$ cat config.mk
export PLATFORM = ihp-sg13g2
export DESIGN_NAME = arf_sequencer_flat
export DESIGN_NICKNAME = d
export VERILOG_FILES = /design/src/rtl/arf_sequencer_if.sv /design/src/rtl/arf_sequencer.sv /design/src/flat_wrapper.sv
export SDC_FILE = /design/constraint.sdc
export NUM_CORES = 1
export LEC_CHECK = 0
export ABC_AREA = 1
export BUFFER_PORTS_ARGS = -buffer_cell sg13g2_buf_2
export CAP_MARGIN = 20
export CORE_ASPECT_RATIO = 0.8
export CORE_MARGIN = 20
export CORE_UTILIZATION = 52
export CTS_BUF_LIST = sg13g2_buf_16
export DETAILED_ROUTE_END_ITERATION = 6
export PLACE_DENSITY_LB_ADDON = 0.3
export SYNTH_ARGS = -nofsm -noshare
export SYNTH_HDL_FRONTEND = slang
export SYNTH_SLANG_ARGS = --single-unit
$ cat constraint.sdc
create_clock -name clk -period 2.49 [get_ports clk]
set_clock_uncertainty 0.05 [all_clocks]
set_input_delay 0.249 -clock clk [delete_from_list [all_inputs] [get_ports clk]]
set_output_delay 0.249 -clock clk [all_outputs]
set_load 0.01 [all_outputs]
$ cat src/rtl/arf_sequencer_if.sv
// Command/response channel between the control unit and the ARF micro-sequencer.
// The control unit is the master; the sequencer is the slave.
interface arf_sequencer_if;
  logic       cmd_valid;
  logic       cmd_ready;
  logic [2:0] cmd_op;
  logic [7:0] cmd_data;
  logic       done;
  logic [7:0] rsp_data;

  modport master (output cmd_valid, cmd_op, cmd_data, input cmd_ready, done, rsp_data);
  modport slave  (input cmd_valid, cmd_op, cmd_data, output cmd_ready, done, rsp_data);
endinterface

$ cat src/rtl/arf_sequencer.sv
// Moore micro-sequencer driving the address register file and memory strobes
// for fetch / jump / push / pop / call / return / clear operations.
module arf_sequencer (
  input  logic             clk,
  input  logic             rst_n,
  arf_sequencer_if.slave   cmd,
  input  logic [7:0]       arf_outa,
  input  logic [7:0]       arf_outb,
  output logic [1:0]       arf_funsel,
  output logic [3:0]       arf_rsel,
  output logic [1:0]       arf_outasel,
  output logic [1:0]       arf_outbsel,
  output logic [7:0]       arf_i,
  output logic [7:0]       mem_addr,
  output logic             mem_rd,
  output logic             mem_wr,
  input  logic [7:0]       mem_rdata,
  output logic [7:0]       mem_wdata
);

  localparam logic [2:0] OP_NOP = 3'b000, OP_FETCH = 3'b001, OP_JUMP = 3'b010,
                         OP_PUSH = 3'b011, OP_POP = 3'b100, OP_CALL = 3'b101,
                         OP_RET = 3'b110, OP_CLR = 3'b111;

  localparam logic [1:0] FS_CLR = 2'b00, FS_LD = 2'b01, FS_INC = 2'b10, FS_DEC = 2'b11;
  localparam logic [3:0] R_PC = 4'b1000, R_SP = 4'b0010, R_PCP = 4'b0001, R_ALL = 4'b1111;
  localparam logic [1:0] SEL_SP = 2'b01, SEL_PC = 2'b11;

  typedef enum logic [4:0] {
    S_INIT, S_IDLE,
    S_F1, S_F2, S_F3,
    S_J1, S_CL1,
    S_PU1, S_PU2,
    S_PO1, S_PO2,
    S_CA1, S_CA2, S_CA3,
    S_RE1, S_RE2, S_RE3
  } state_t;

  state_t     state, state_nx;
  logic [7:0] cmd_data_q;
  logic [7:0] rsp_q;
  logic       done_q;
  logic       accept;
  logic       last;
  logic       capture;

  assign accept        = (state == S_IDLE) && cmd.cmd_valid;
  assign cmd.cmd_ready = (state == S_IDLE);
  assign cmd.done      = done_q;
  assign cmd.rsp_data  = rsp_q;
  assign mem_addr      = arf_outa;
  assign capture       = (state == S_F2) || (state == S_PO2) || (state == S_RE2);

  always_ff @(posedge clk) begin
    if (!rst_n) begin
      state      <= S_INIT;
      done_q     <= 1'b0;
      rsp_q      <= 8'h00;
      cmd_data_q <= 8'h00;
    end else begin
      state  <= state_nx;
      done_q <= last || (accept && (cmd.cmd_op == OP_NOP));
      if (accept)  cmd_data_q <= cmd.cmd_data;
      if (capture) rsp_q      <= mem_rdata;
    end
  end

  always_comb begin
    state_nx = state;
    last     = 1'b0;
    case (state)
      S_INIT: state_nx = S_IDLE;
      S_IDLE: begin
        if (cmd.cmd_valid) begin
          case (cmd.cmd_op)
            OP_FETCH: state_nx = S_F1;
            OP_JUMP:  state_nx = S_J1;
            OP_PUSH:  state_nx = S_PU1;
            OP_POP:   state_nx = S_PO1;
            OP_CALL:  state_nx = S_CA1;
            OP_RET:   state_nx = S_RE1;
            OP_CLR:   state_nx = S_CL1;
            default:  state_nx = S_IDLE;
          endcase
        end
      end
      S_F1:  state_nx = S_F2;
      S_F2:  state_nx = S_F3;
      S_PU1: state_nx = S_PU2;
      S_PO1: state_nx = S_PO2;
      S_CA1: state_nx = S_CA2;
      S_CA2: state_nx = S_CA3;
      S_RE1: state_nx = S_RE2;
      S_RE2: state_nx = S_RE3;
      S_F3, S_J1, S_CL1, S_PU2, S_PO2, S_CA3, S_RE3: begin
        state_nx = S_IDLE;
        last     = 1'b1;
      end
      default: state_nx = S_INIT;
    endcase
  end

  // OutSel is registered in the file, so each read state is preceded by a
  // state that already selects the same source.
  always_comb begin
    arf_funsel  = FS_CLR;
    arf_rsel    = 4'b0000;
    arf_outasel = 2'b00;
    arf_outbsel = 2'b00;
    arf_i       = cmd_data_q;
    mem_wdata   = cmd_data_q;
    mem_rd      = 1'b0;
    mem_wr      = 1'b0;
    case (state)
      S_INIT, S_CL1: begin
        arf_funsel = FS_CLR;
        arf_rsel   = R_ALL;
      end
      S_F1: arf_outasel = SEL_PC;
      S_F2: begin
        arf_outasel = SEL_PC;
        mem_rd      = 1'b1;
        arf_funsel  = FS_LD;
        arf_rsel    = R_PCP;
        arf_i       = arf_outa;
      end
      S_F3: begin
        arf_funsel = FS_INC;
        arf_rsel   = R_PC;
      end
      S_J1, S_CA3: begin
        arf_funsel = FS_LD;
        arf_rsel   = R_PC;
      end
      S_PU1: begin
        arf_funsel  = FS_DEC;
        arf_rsel    = R_SP;
        arf_outasel = SEL_SP;
      end
      S_PU2: begin
        arf_outasel = SEL_SP;
        mem_wr      = 1'b1;
      end
      S_PO1, S_RE1: arf_outasel = SEL_SP;
      S_PO2: begin
        arf_outasel = SEL_SP;
        mem_rd      = 1'b1;
        arf_funsel  = FS_INC;
        arf_rsel    = R_SP;
      end
      S_CA1: begin
        arf_funsel  = FS_DEC;
        arf_rsel    = R_SP;
        arf_outasel = SEL_SP;
        arf_outbsel = SEL_PC;
      end
      S_CA2: begin
        arf_outasel = SEL_SP;
        arf_outbsel = SEL_PC;
        mem_wr      = 1'b1;
        mem_wdata   = arf_outb;
      end
      S_RE2: begin
        arf_outasel = SEL_SP;
        mem_rd      = 1'b1;
        arf_funsel  = FS_LD;
        arf_rsel    = R_PC;
        arf_i       = mem_rdata;
      end
      S_RE3: begin
        arf_funsel = FS_INC;
        arf_rsel   = R_SP;
      end
      default: ;
    endcase
  end

endmodule

$ cat src/flat_wrapper.sv
// flat-port wrapper written by rule: the top's interface ports become plain ports
module arf_sequencer_flat 
  (clk, rst_n, arf_outa, arf_outb, arf_funsel, arf_rsel, arf_outasel, arf_outbsel, arf_i, mem_addr, mem_rd, mem_wr, mem_rdata, mem_wdata, cmd_cmd_valid, cmd_cmd_op, cmd_cmd_data, cmd_cmd_ready, cmd_done, cmd_rsp_data);
  arf_sequencer_if cmd_i ();
  input  logic clk;
  input  logic rst_n;
  input  logic [7:0] arf_outa;
  input  logic [7:0] arf_outb;
  output logic [1:0] arf_funsel;
  output logic [3:0] arf_rsel;
  output logic [1:0] arf_outasel;
  output logic [1:0] arf_outbsel;
  output logic [7:0] arf_i;
  output logic [7:0] mem_addr;
  output logic mem_rd;
  output logic mem_wr;
  input  logic [7:0] mem_rdata;
  output logic [7:0] mem_wdata;
  input wire logic [$bits(cmd_i.cmd_valid)-1:0] cmd_cmd_valid;
  input wire logic [$bits(cmd_i.cmd_op)-1:0] cmd_cmd_op;
  input wire logic [$bits(cmd_i.cmd_data)-1:0] cmd_cmd_data;
  output wire logic [$bits(cmd_i.cmd_ready)-1:0] cmd_cmd_ready;
  output wire logic [$bits(cmd_i.done)-1:0] cmd_done;
  output wire logic [$bits(cmd_i.rsp_data)-1:0] cmd_rsp_data;
  assign cmd_i.cmd_valid = cmd_cmd_valid;
  assign cmd_i.cmd_op = cmd_cmd_op;
  assign cmd_i.cmd_data = cmd_cmd_data;
  assign cmd_cmd_ready = cmd_i.cmd_ready;
  assign cmd_done = cmd_i.done;
  assign cmd_rsp_data = cmd_i.rsp_data;
  arf_sequencer u_core (.clk(clk), .rst_n(rst_n), .cmd(cmd_i), .arf_outa(arf_outa), .arf_outb(arf_outb), .arf_funsel(arf_funsel), .arf_rsel(arf_rsel), .arf_outasel(arf_outasel), .arf_outbsel(arf_outbsel), .arf_i(arf_i), .mem_addr(mem_addr), .mem_rd(mem_rd), .mem_wr(mem_wr), .mem_rdata(mem_rdata), .mem_wdata(mem_wdata));
endmodule
==> metrics, run 1 <==
Crit Path Category reg2out; GRT overflow 0; sequential cell area fraction in the yosys report 39.60%; R2R depth 7; Yosys reg bits 22; DIE AREA 12660 µm²; Worst setup EP type output pin; crit-path max FO 8; Longest Clk Path Bufs 2; Comb power frac 37.3%; number of max-fanout violations in the final report 0; P_sw 0.5264 mW; hold buffers post-CTS 0; share of layout cells above drive strength 1 30.72%; Final Hold Vio Count 0; H-tree levels 2; FMAX 635.7 MHz; WHS 258.9 ps; wl on Metal2 3.842 mm; initial drt markers 69; dpl ws 1075 ps; Worst setup SP type register; Clock Pin Slew Worst Setup and Hold Paths 20 ps; Distinct cells, synth 23; Placed Area 3587 µm²; Synth area leaders dfrbpq_1 40%, nand2_1 12%, nor2_1 9.3%; Avg Cell Area, Syn 12.10 µm²; Initial DRT Pass Iterations 4; CTS resizes 0; placed cell count 325; Int Pwr 1.160 mW; initial antenna violation count 0; outcome complete, no violations; Post-CTS Setup Bufs 0; routed wl Metal4 108 µm; Crit path arrival time 1270 ps; Final Worst Setup Slack 917.0 ps; number of global-route vias before repair 1760; final period utilization 63.17%; Static Leak 92.61 nW; Hold Path Class in2reg; nets@finish 370; first-pass GRT wire length 11.58 mm; maximum VDD drop 2972 µV; Yosys top cell by area dfrbpq_1; post-route ant nets 0; Chip Height 104.7 µm; Slew HR 90.65%; crit path cell chain nand2_1 -> nor2_1 -> nand2_2 -> buf_1 -> nor2_1 -> a21oi_1 -> buf_2; total negative slack 0 ps; worst slew pin tran 234.5 ps; Final Non-Filler Cells 332; CTS Root Cell buf_16; DR DRC count 0; Final Cell Area 3825 µm²; CP max stage delay 250 ps; post-synthesis cell area 2722 µm²; Detailed Route WL 7.383 mm; Final Power 1.686 mW; worst skew pair latency 130 ps; Yosys top cell area share 39.60%; switching share of total power 31.21%; CP Data Required Time 2190 ps; Starting Density 55.80%; Metal3 WL 3.433 mm; Hold EP u_core.cmd.rsp_data[3]$_SDFFE_PN0P_; drt via density 5.229; die width 120.9 µm; CORE AREA 4877 µm²; Warnings, synthesis 1; FF-to-FF Start u_core.state[1]$_SDFFE_PN0P_; Slew Viols, Final 0; Seq pwr share 38.6%; Clock Sinks 22; port bufs 83; Via Count 1736; clock network fraction of total power 24.1%; Max Cap Violations 0; R2R Path End u_core.cmd.rsp_data[0]$_SDFFE_PN0P_; crit path time final 1573 ps; CTS tree built; diode count 0; Global Route Usage Sum 8.338%; GPL Wtd Cong 0.5486; Post-synth top cells 45 x nand2_1, 35 x nor2_1, 25 x a21oi_1; reg2reg setup slack 1130 ps; HP Start mem_rdata[3]; WHS Path Cells 3; Synth Flop Type dfrbpq_1; IO Pins 84; n_taps 0; average wire per cell in the routed design 22.24 µm; final core occ 78.42%; count of final setup violators 0; cell repeated most along the worst path nor2_1; row cnt 16; RSZ-0062 raised after global routing false; Worst path slowest cell dfrbpq_1; largest net degree at the start of global routing 9; most frequent cell after synthesis nand2_1; Layout area overhead 40.53%; DP HPWL 6.181 mm; Num CTS Buffers 5; Pwr Density 440.9 nW/µm²; Syn Inst Count 225
## power groups by stage
stage | logic (mW) | clock network (mW) | registers [mW]
after global routing | 0.702 | 0.427 | 0.657
after floorplan | 0.353 | 0 | 0.649
after CTS | 0.633 | 0.412 | 0.650
final | 0.629 | 0.406 | 0.651
after detailed placement | 0.627 | 0 | 0.653
after global placement | 0.615 | 0 | 0.650
## critical path, delay by kind of cell, from the launching register on
kind,cells,cell delay (ps)
simple gates,4,570
compound gates,1,50
flops,1,250
buf+inv,2,270
## cell families after synthesis
family / Yosys count / share of synthesized area, %
and+or+nand+nor: 126 / 37.80
AOI/OAI and AO/OA: 38 / 12.80
buffers and inverters: 38 / 9.533
DFF: 22 / 39.60
other: 1 / 0.2667
## cells in the final DEF, fill, tap and decap left out
master    netlist  final
a21o_1          1      1
inv_2           3      3
nand2_1        45     45
nor3_1         10     10
nand4_1         1      1
nand2b_1        1      1
nor2_1         35     35
inv_4           2      2
buf_2           2     83
o21ai_1        12     12
buf_1          11     10
tiehi           1     22
nand3_1        20     20
dfrbpq_1       22     22
inv_1          19     21
nand2_2         4      4
nand3b_1        1      1
nor2_2          4      4
nor2b_1         3      3
and3_1          1      1
a21oi_1        25     25
nor3_2          1      1
buf_16          0      5
## final cells by class
cell class	count	area, µm²
Clock buffer	5	226.8
Clock inverter	2	10.89
Fill cell	228	1052
Inverter	24	147.0
Multi-Input combinational cell	164	1377
Sequential cell	22	1078
Tie cell	22	159.7
Timing Repair Buffer	93	825.6
## sequential cells by signal (all words and copies together), names as in the netlist
name,count
u_core.cmd.done,1
u_core.state,5
u_core.cmd_data_q,8
u_core.cmd.rsp_data,8
## worst max path at each step
stage / endpoint / from / slack (ps)
5_1_grt: mem_wdata[4] / u_core.state[2]$_SDFFE_PN0P_ / 780
3_5_place_dp: mem_wdata[0] / u_core.state[2]$_SDFFE_PN0P_ / 1080
3_3_place_gp: mem_wdata[4] / u_core.state[2]$_SDFFE_PN0P_ / 1140
4_1_cts: mem_wdata[0] / u_core.state[2]$_SDFFE_PN0P_ / 920
2_1_floorplan: arf_outbsel[1] / u_core.state[2]$_SDFFE_PN0P_ / 1260
6_report: mem_wdata[0] / u_core.state[2]$_SDFFE_PN0P_ / 920
## layer usage
layer,GRT usage [%],share of wire [%],up-vias
Metal4,0,1.5,0
Metal2,20.96,52,781
Metal5,0,0,-
Metal1,-,-,929
Metal3,13.30,46,26
Note: power is estimated with default switching activity, not from simulation.
==> inputs of run 2 (changes only) <==
--- a/config.mk
+++ b/config.mk
@@ -10,7 +10,7 @@
 export CAP_MARGIN = 20
 export CORE_ASPECT_RATIO = 0.8
 export CORE_MARGIN = 20
-export CORE_UTILIZATION = 52
+export CORE_UTILIZATION = 43
 export CTS_BUF_LIST = sg13g2_buf_16
 export DETAILED_ROUTE_END_ITERATION = 6
 export PLACE_DENSITY_LB_ADDON = 0.3
==> constraint.sdc (replaced) <==
create_clock -name clk -period 1.4 [get_ports clk]
set_clock_uncertainty 0.05 [all_clocks]
set_input_delay 0.14 -clock clk [delete_from_list [all_inputs] [get_ports clk]]
set_output_delay 0.14 -clock clk [all_outputs]
set_load 0.01 [all_outputs]
==> metrics, run 2 (synthesis gave the netlist of run 1 again) <==
crit path time final 1310 ps; FF-to-FF Start u_core.state[3]$_SDFFE_PN0P_; die width 128.9 µm; Slew HR 92.22%; Pwr Density 774.6 nW/µm²; port bufs 83; GPL Wtd Cong 0.5473; DP HPWL 6.221 mm; Via Count 1745; initial antenna violation count 0; Starting Density 45.29%; Final Hold Vio Count 0; Num CTS Buffers 5; Worst setup SP type register; crit-path max FO 8; commonest non-fill, non-tap cell in the layout buf_2; final period utilization 93.60%; Worst Path Buf+Inv 4; share of layout cells above drive strength 1 32.64%; clock network fraction of total power 24.0%; DR DRC count 0; count of final setup violators 0; top cell family by delay on the critical path buffers and inverters; average wire per cell in the routed design 21.95 µm; n_taps 0; WHS Path Cells 3; Longest Clk Path Bufs 2; Crit Path Category reg2out; number of max-fanout violations in the final report 0; Filler Cell Count 342; largest net degree at the start of global routing 9; row cnt 18; R2R Path End u_core.cmd_data_q[6]$_SDFFE_PN0P_; reg2reg setup slack 220 ps; RSZ-0062 raised after global routing false; commonest cells after routing, fill and taps aside 87 x buf_2, 44 x nand2_1, 33 x nor2_1; CP max stage delay 240 ps; Metal3 WL 3.764 mm; total negative slack 0 ps; Layout area overhead 42.80%; Int Pwr 2.079 mW; Static Leak 154.1 nW; CP startpoint u_core.state[4]$_SDFFE_PN0P_; Max Cap Violations 0; initial drt markers 68; CP Data Required Time 1210 ps; nets@finish 375; IO Pins 84; Worst path slowest cell dfrbpq_1; worst skew pair latency 130 ps; outcome complete, no violations; crit path cell chain inv_4 -> nand3_1 -> buf_1 -> nor2_2 -> buf_2 -> nand2_1 -> nand3_1 -> buf_2; R2R depth 7; DIE AREA 14330 µm²; Hold EP u_core.cmd.rsp_data[6]$_SDFFE_PN0P_; H-tree levels 2; CTS tree built; switching share of total power 30.95%; first-pass GRT wire length 11.30 mm; routed wl Metal4 155 µm; P_sw 0.9318 mW; worst slew pin tran 195.1 ps; maximum VDD drop 6706 µV; Comb power frac 37.6%; number of global-route vias before repair 1841; drt via density 5.178; Worst setup EP type output pin; CORE AREA 6009 µm²; diode count 0; wl on Metal2 3.476 mm; GRT overflow 0; Initial DRT Pass Iterations 4; post-route ant nets 0; Slew Viols, Final 0; FMAX 763.1 MHz; Final Cell Area 3886 µm²; Clock Sinks 22; Global Route Usage Sum 7.094%; Hold Path Class in2reg; Placed Area 3616 µm²; Chip Height 111.2 µm; Seq pwr share 38.4%; Clock Pin Slew Worst Setup and Hold Paths 20 ps; HP Start mem_rdata[6]; Crit path arrival time 1120 ps; CTS Root Cell buf_16; Detailed Route WL 7.396 mm
-- run 2: cell types whose count changed in the layout (fill, tap and decap cells not counted) --
cell / change
buf_2: +4
buf_4: +1
nand2_1: -1
nand2_2: +1
nor2_1: -2
nor2_2: +2
-- run 2: tightest hold or removal path, delay by kind of cell --
family	cells	cell delay [ps]
buffers and inverters	1	60
AND/OR/NAND/NOR	2	100
-- run 2: layout make-up --
class	instances	area, µm²	share of cell area [%]
Clock inverter	2	10.89	0.2801
Inverter	24	147.0	3.782
Sequential cell	22	1078	27.73
Tie cell	22	159.7	4.108
Clock buffer	5	226.8	5.836
Multi-Input combinational cell	164	1388	35.71
Timing Repair Buffer	98	876.4	22.55
-- run 2: metrics by stage --
stage	utilization [%]	instances	hold WS, ps	setup WS [ps]	total power [mW]
finish	64.67	337	147.9	89.53	3.010
global route	64.67	337	143.1	1.530	3.202
CTS	64.19	335	137.1	17.89	3.018
detailed placement	60.18	328	247.8	146.9	2.287
global placement	60.18	328	247.8	176.2	2.271
floorplan	-	246	207.6	274.4	1.781
-- run 2: timing repair --
item | in CTS | in global routing
hold buffers | 0 | 0
gates resized for setup | 1 | 6
setup buffers | 0 | 2
setup endpoints to repair | 6 | 16
-- run 2: how the worst max path moves through the flow --
stage | cells after the start | end
floorplan | 6 | arf_outbsel[1]
global placement | 8 | arf_i[3]
detailed placement | 7 | mem_wdata[0]
CTS | 7 | mem_wdata[0]
global route | 7 | mem_wdata[3]
finish | 8 | arf_i[7]
-- run 2: routing by layer --
layer | share of wire, % | up-vias | track usage, %
Metal3 | 51 | 33 | 12.98
Metal5 | 0 | - | 0
Metal1 | - | 938 | -
Metal4 | 2.1 | 0 | 0
Metal2 | 47 | 774 | 15.61
-- run 2: power by group through the flow --
| stage | Sequential [mW] | Combinational, mW | Clock [mW] |
|---|---|---|---|
| after floorplan | 1.15 | 0.627 | 0 |
| after global placement | 1.15 | 1.12 | 0 |
| after detailed placement | 1.16 | 1.13 | 0 |
| after CTS | 1.15 | 1.13 | 0.731 |
| after global routing | 1.17 | 1.28 | 0.754 |
| final | 1.16 | 1.13 | 0.723 |
==> inputs of run 3 (changes only) <==
==> constraint.sdc (replaced) <==
create_clock -name clk -period 1.4 [get_ports clk]
set_clock_uncertainty 0.05 [all_clocks]
set_input_delay 0.07 -clock clk [delete_from_list [all_inputs] [get_ports clk]]
set_output_delay 0.07 -clock clk [all_outputs]
set_load 0.01 [all_outputs]
==> metrics, run 3 (synthesis gave the netlist of run 1 again) <==
outcome complete, no violations; wl on Metal2 3.335 mm; Via Count 1672; Worst setup EP type register; Final Worst Setup Slack 110.8 ps; clock network fraction of total power 23.9%; die width 128.9 µm; nets@finish 371; Starting Density 45.29%; dpl ws 157.9 ps; Slew Viols, Final 0; Final Hold Vio Count 0; Clock Sinks 22; Final Power 2.965 mW; commonest non-fill, non-tap cell in the layout buf_2; final core occ 63.92%; GPL Wtd Cong 0.5338; Global Route Usage Sum 6.835%; placed cell count 326; H-tree levels 2; Initial DRT Pass Iterations 4; number of global-route vias before repair 1731; diode count 0; crit-path max FO 8; FMAX 775.7 MHz; maximum VDD drop 4966 µV; Max Cap Violations 0; Slew HR 90.92%; Crit Path Category reg2reg; CTS Root Cell buf_16; count of final setup violators 0; Detailed Route WL 7.079 mm; port bufs 83; Longest Clk Path Bufs 2; Placed Area 3596 µm²; Num CTS Buffers 5; Hold Path Class in2reg; area occupied by multi-input gates 1384 µm²; initial drt markers 64; DP HPWL 6.115 mm; Metal3 WL 3.644 mm; Final Non-Filler Cells 333; post-route ant nets 0; commonest cells after routing, fill and taps aside 84 x buf_2, 44 x nand2_1, 34 x nor2_1; Worst setup SP type register; CP Data Required Time 1350 ps; first-pass GRT wire length 10.76 mm; crit path time final 1289 ps; Int Pwr 2.066 mW; Final Cell Area 3841 µm²; share of layout cells above drive strength 1 31.53%; Clock Pin Slew Worst Setup and Hold Paths 20 ps; Layout area overhead 41.13%; n_taps 0; Pwr Density 771.9 nW/µm²; IO Pins 84; Chip Height 111.2 µm; Seq pwr share 39.2%; CORE AREA 6009 µm²; initial antenna violation count 0; largest net degree at the start of global routing 9; Static Leak 159.0 nW; GRT overflow 0; row cnt 18; switching share of total power 30.32%; worst slew pin tran 227.7 ps; number of max-fanout violations in the final report 0; WHS 61.78 ps; average wire per cell in the routed design 21.26 µm; RSZ-0062 raised after global routing false; Comb power frac 36.9%; CTS tree built; routed wl Metal4 99 µm; worst skew pair latency 130 ps; Crit path arrival time 1240 ps; Filler Cell Count 331; register area 1078 µm²; DIE AREA 14330 µm²; DR DRC count 0; final period utilization 92.08%; total negative slack 0 ps; hold buffers post-CTS 0; drt via density 5.021; P_sw 0.8991 mW
==> run 3: changes by cell type in the layout (fill, tap and decap cells not counted) <==
| cell | previous run | this run |
|---|---|---|
| buf_2 | 87 | 84 |
| buf_4 | 1 | 0 |
| nor2_1 | 33 | 34 |
| nor2_2 | 6 | 5 |
==> run 3: worst paths after layout <==
path	startpoint	end	slack, ps	cells after the start
setup / recovery	u_core.state[1]$_SDFFE_PN0P_	u_core.cmd.rsp_data[2]$_SDFFE_PN0P_	110	8
hold / removal	rst_n	u_core.cmd_data_q[5]$_SDFFE_PN0P_	60	3
setup reg to reg	u_core.state[1]$_SDFFE_PN0P_	u_core.cmd.rsp_data[2]$_SDFFE_PN0P_	110	8
hold reg to reg	u_core.cmd_data_q[7]$_SDFFE_PN0P_	u_core.cmd_data_q[7]$_SDFFE_PN0P_	260	2
==> run 3: layer usage <==
layer | part of all wire, % | GRT usage [%]
Metal5 | 0 | 0
Metal3 | 51 | 12.55
Metal4 | 1.4 | 0.06517
Metal2 | 47 | 14.92
==> run 3: final cells by class <==
type,count,area share (%)
clock inverter,2,0.2834
tie,22,4.157
multi-input combinational,164,36.04
clock buffer,5,5.905
inverter,24,3.826
timing repair buffer,94,21.73
sequential,22,28.06
==> run 3: worst max-delay path, stage by stage, from the launching register on <==
cell	delay (ps)
dfrbpq_1	240
inv_2	50
nor2_1	170
nand3_1	230
nand2_2	90
buf_2	140
inv_4	60
nor2_1	80
nor3_1	60
==> run 3: timing repair <==
action	CTS	global route
setup endpoints to repair	0	9
hold endpoints to repair	0	0
setup buffers	0	0
resized for setup	0	2
==> run 3: power groups by stage <==
stage | Combinational (mW) | Clock (mW) | Sequential, mW
3_3_place_gp | 1.10 | 0 | 1.17
5_1_grt | 1.24 | 0.742 | 1.18
2_1_floorplan | 0.627 | 0 | 1.15
6_report | 1.09 | 0.708 | 1.16
4_1_cts | 1.11 | 0.721 | 1.16
3_5_place_dp | 1.11 | 0 | 1.17
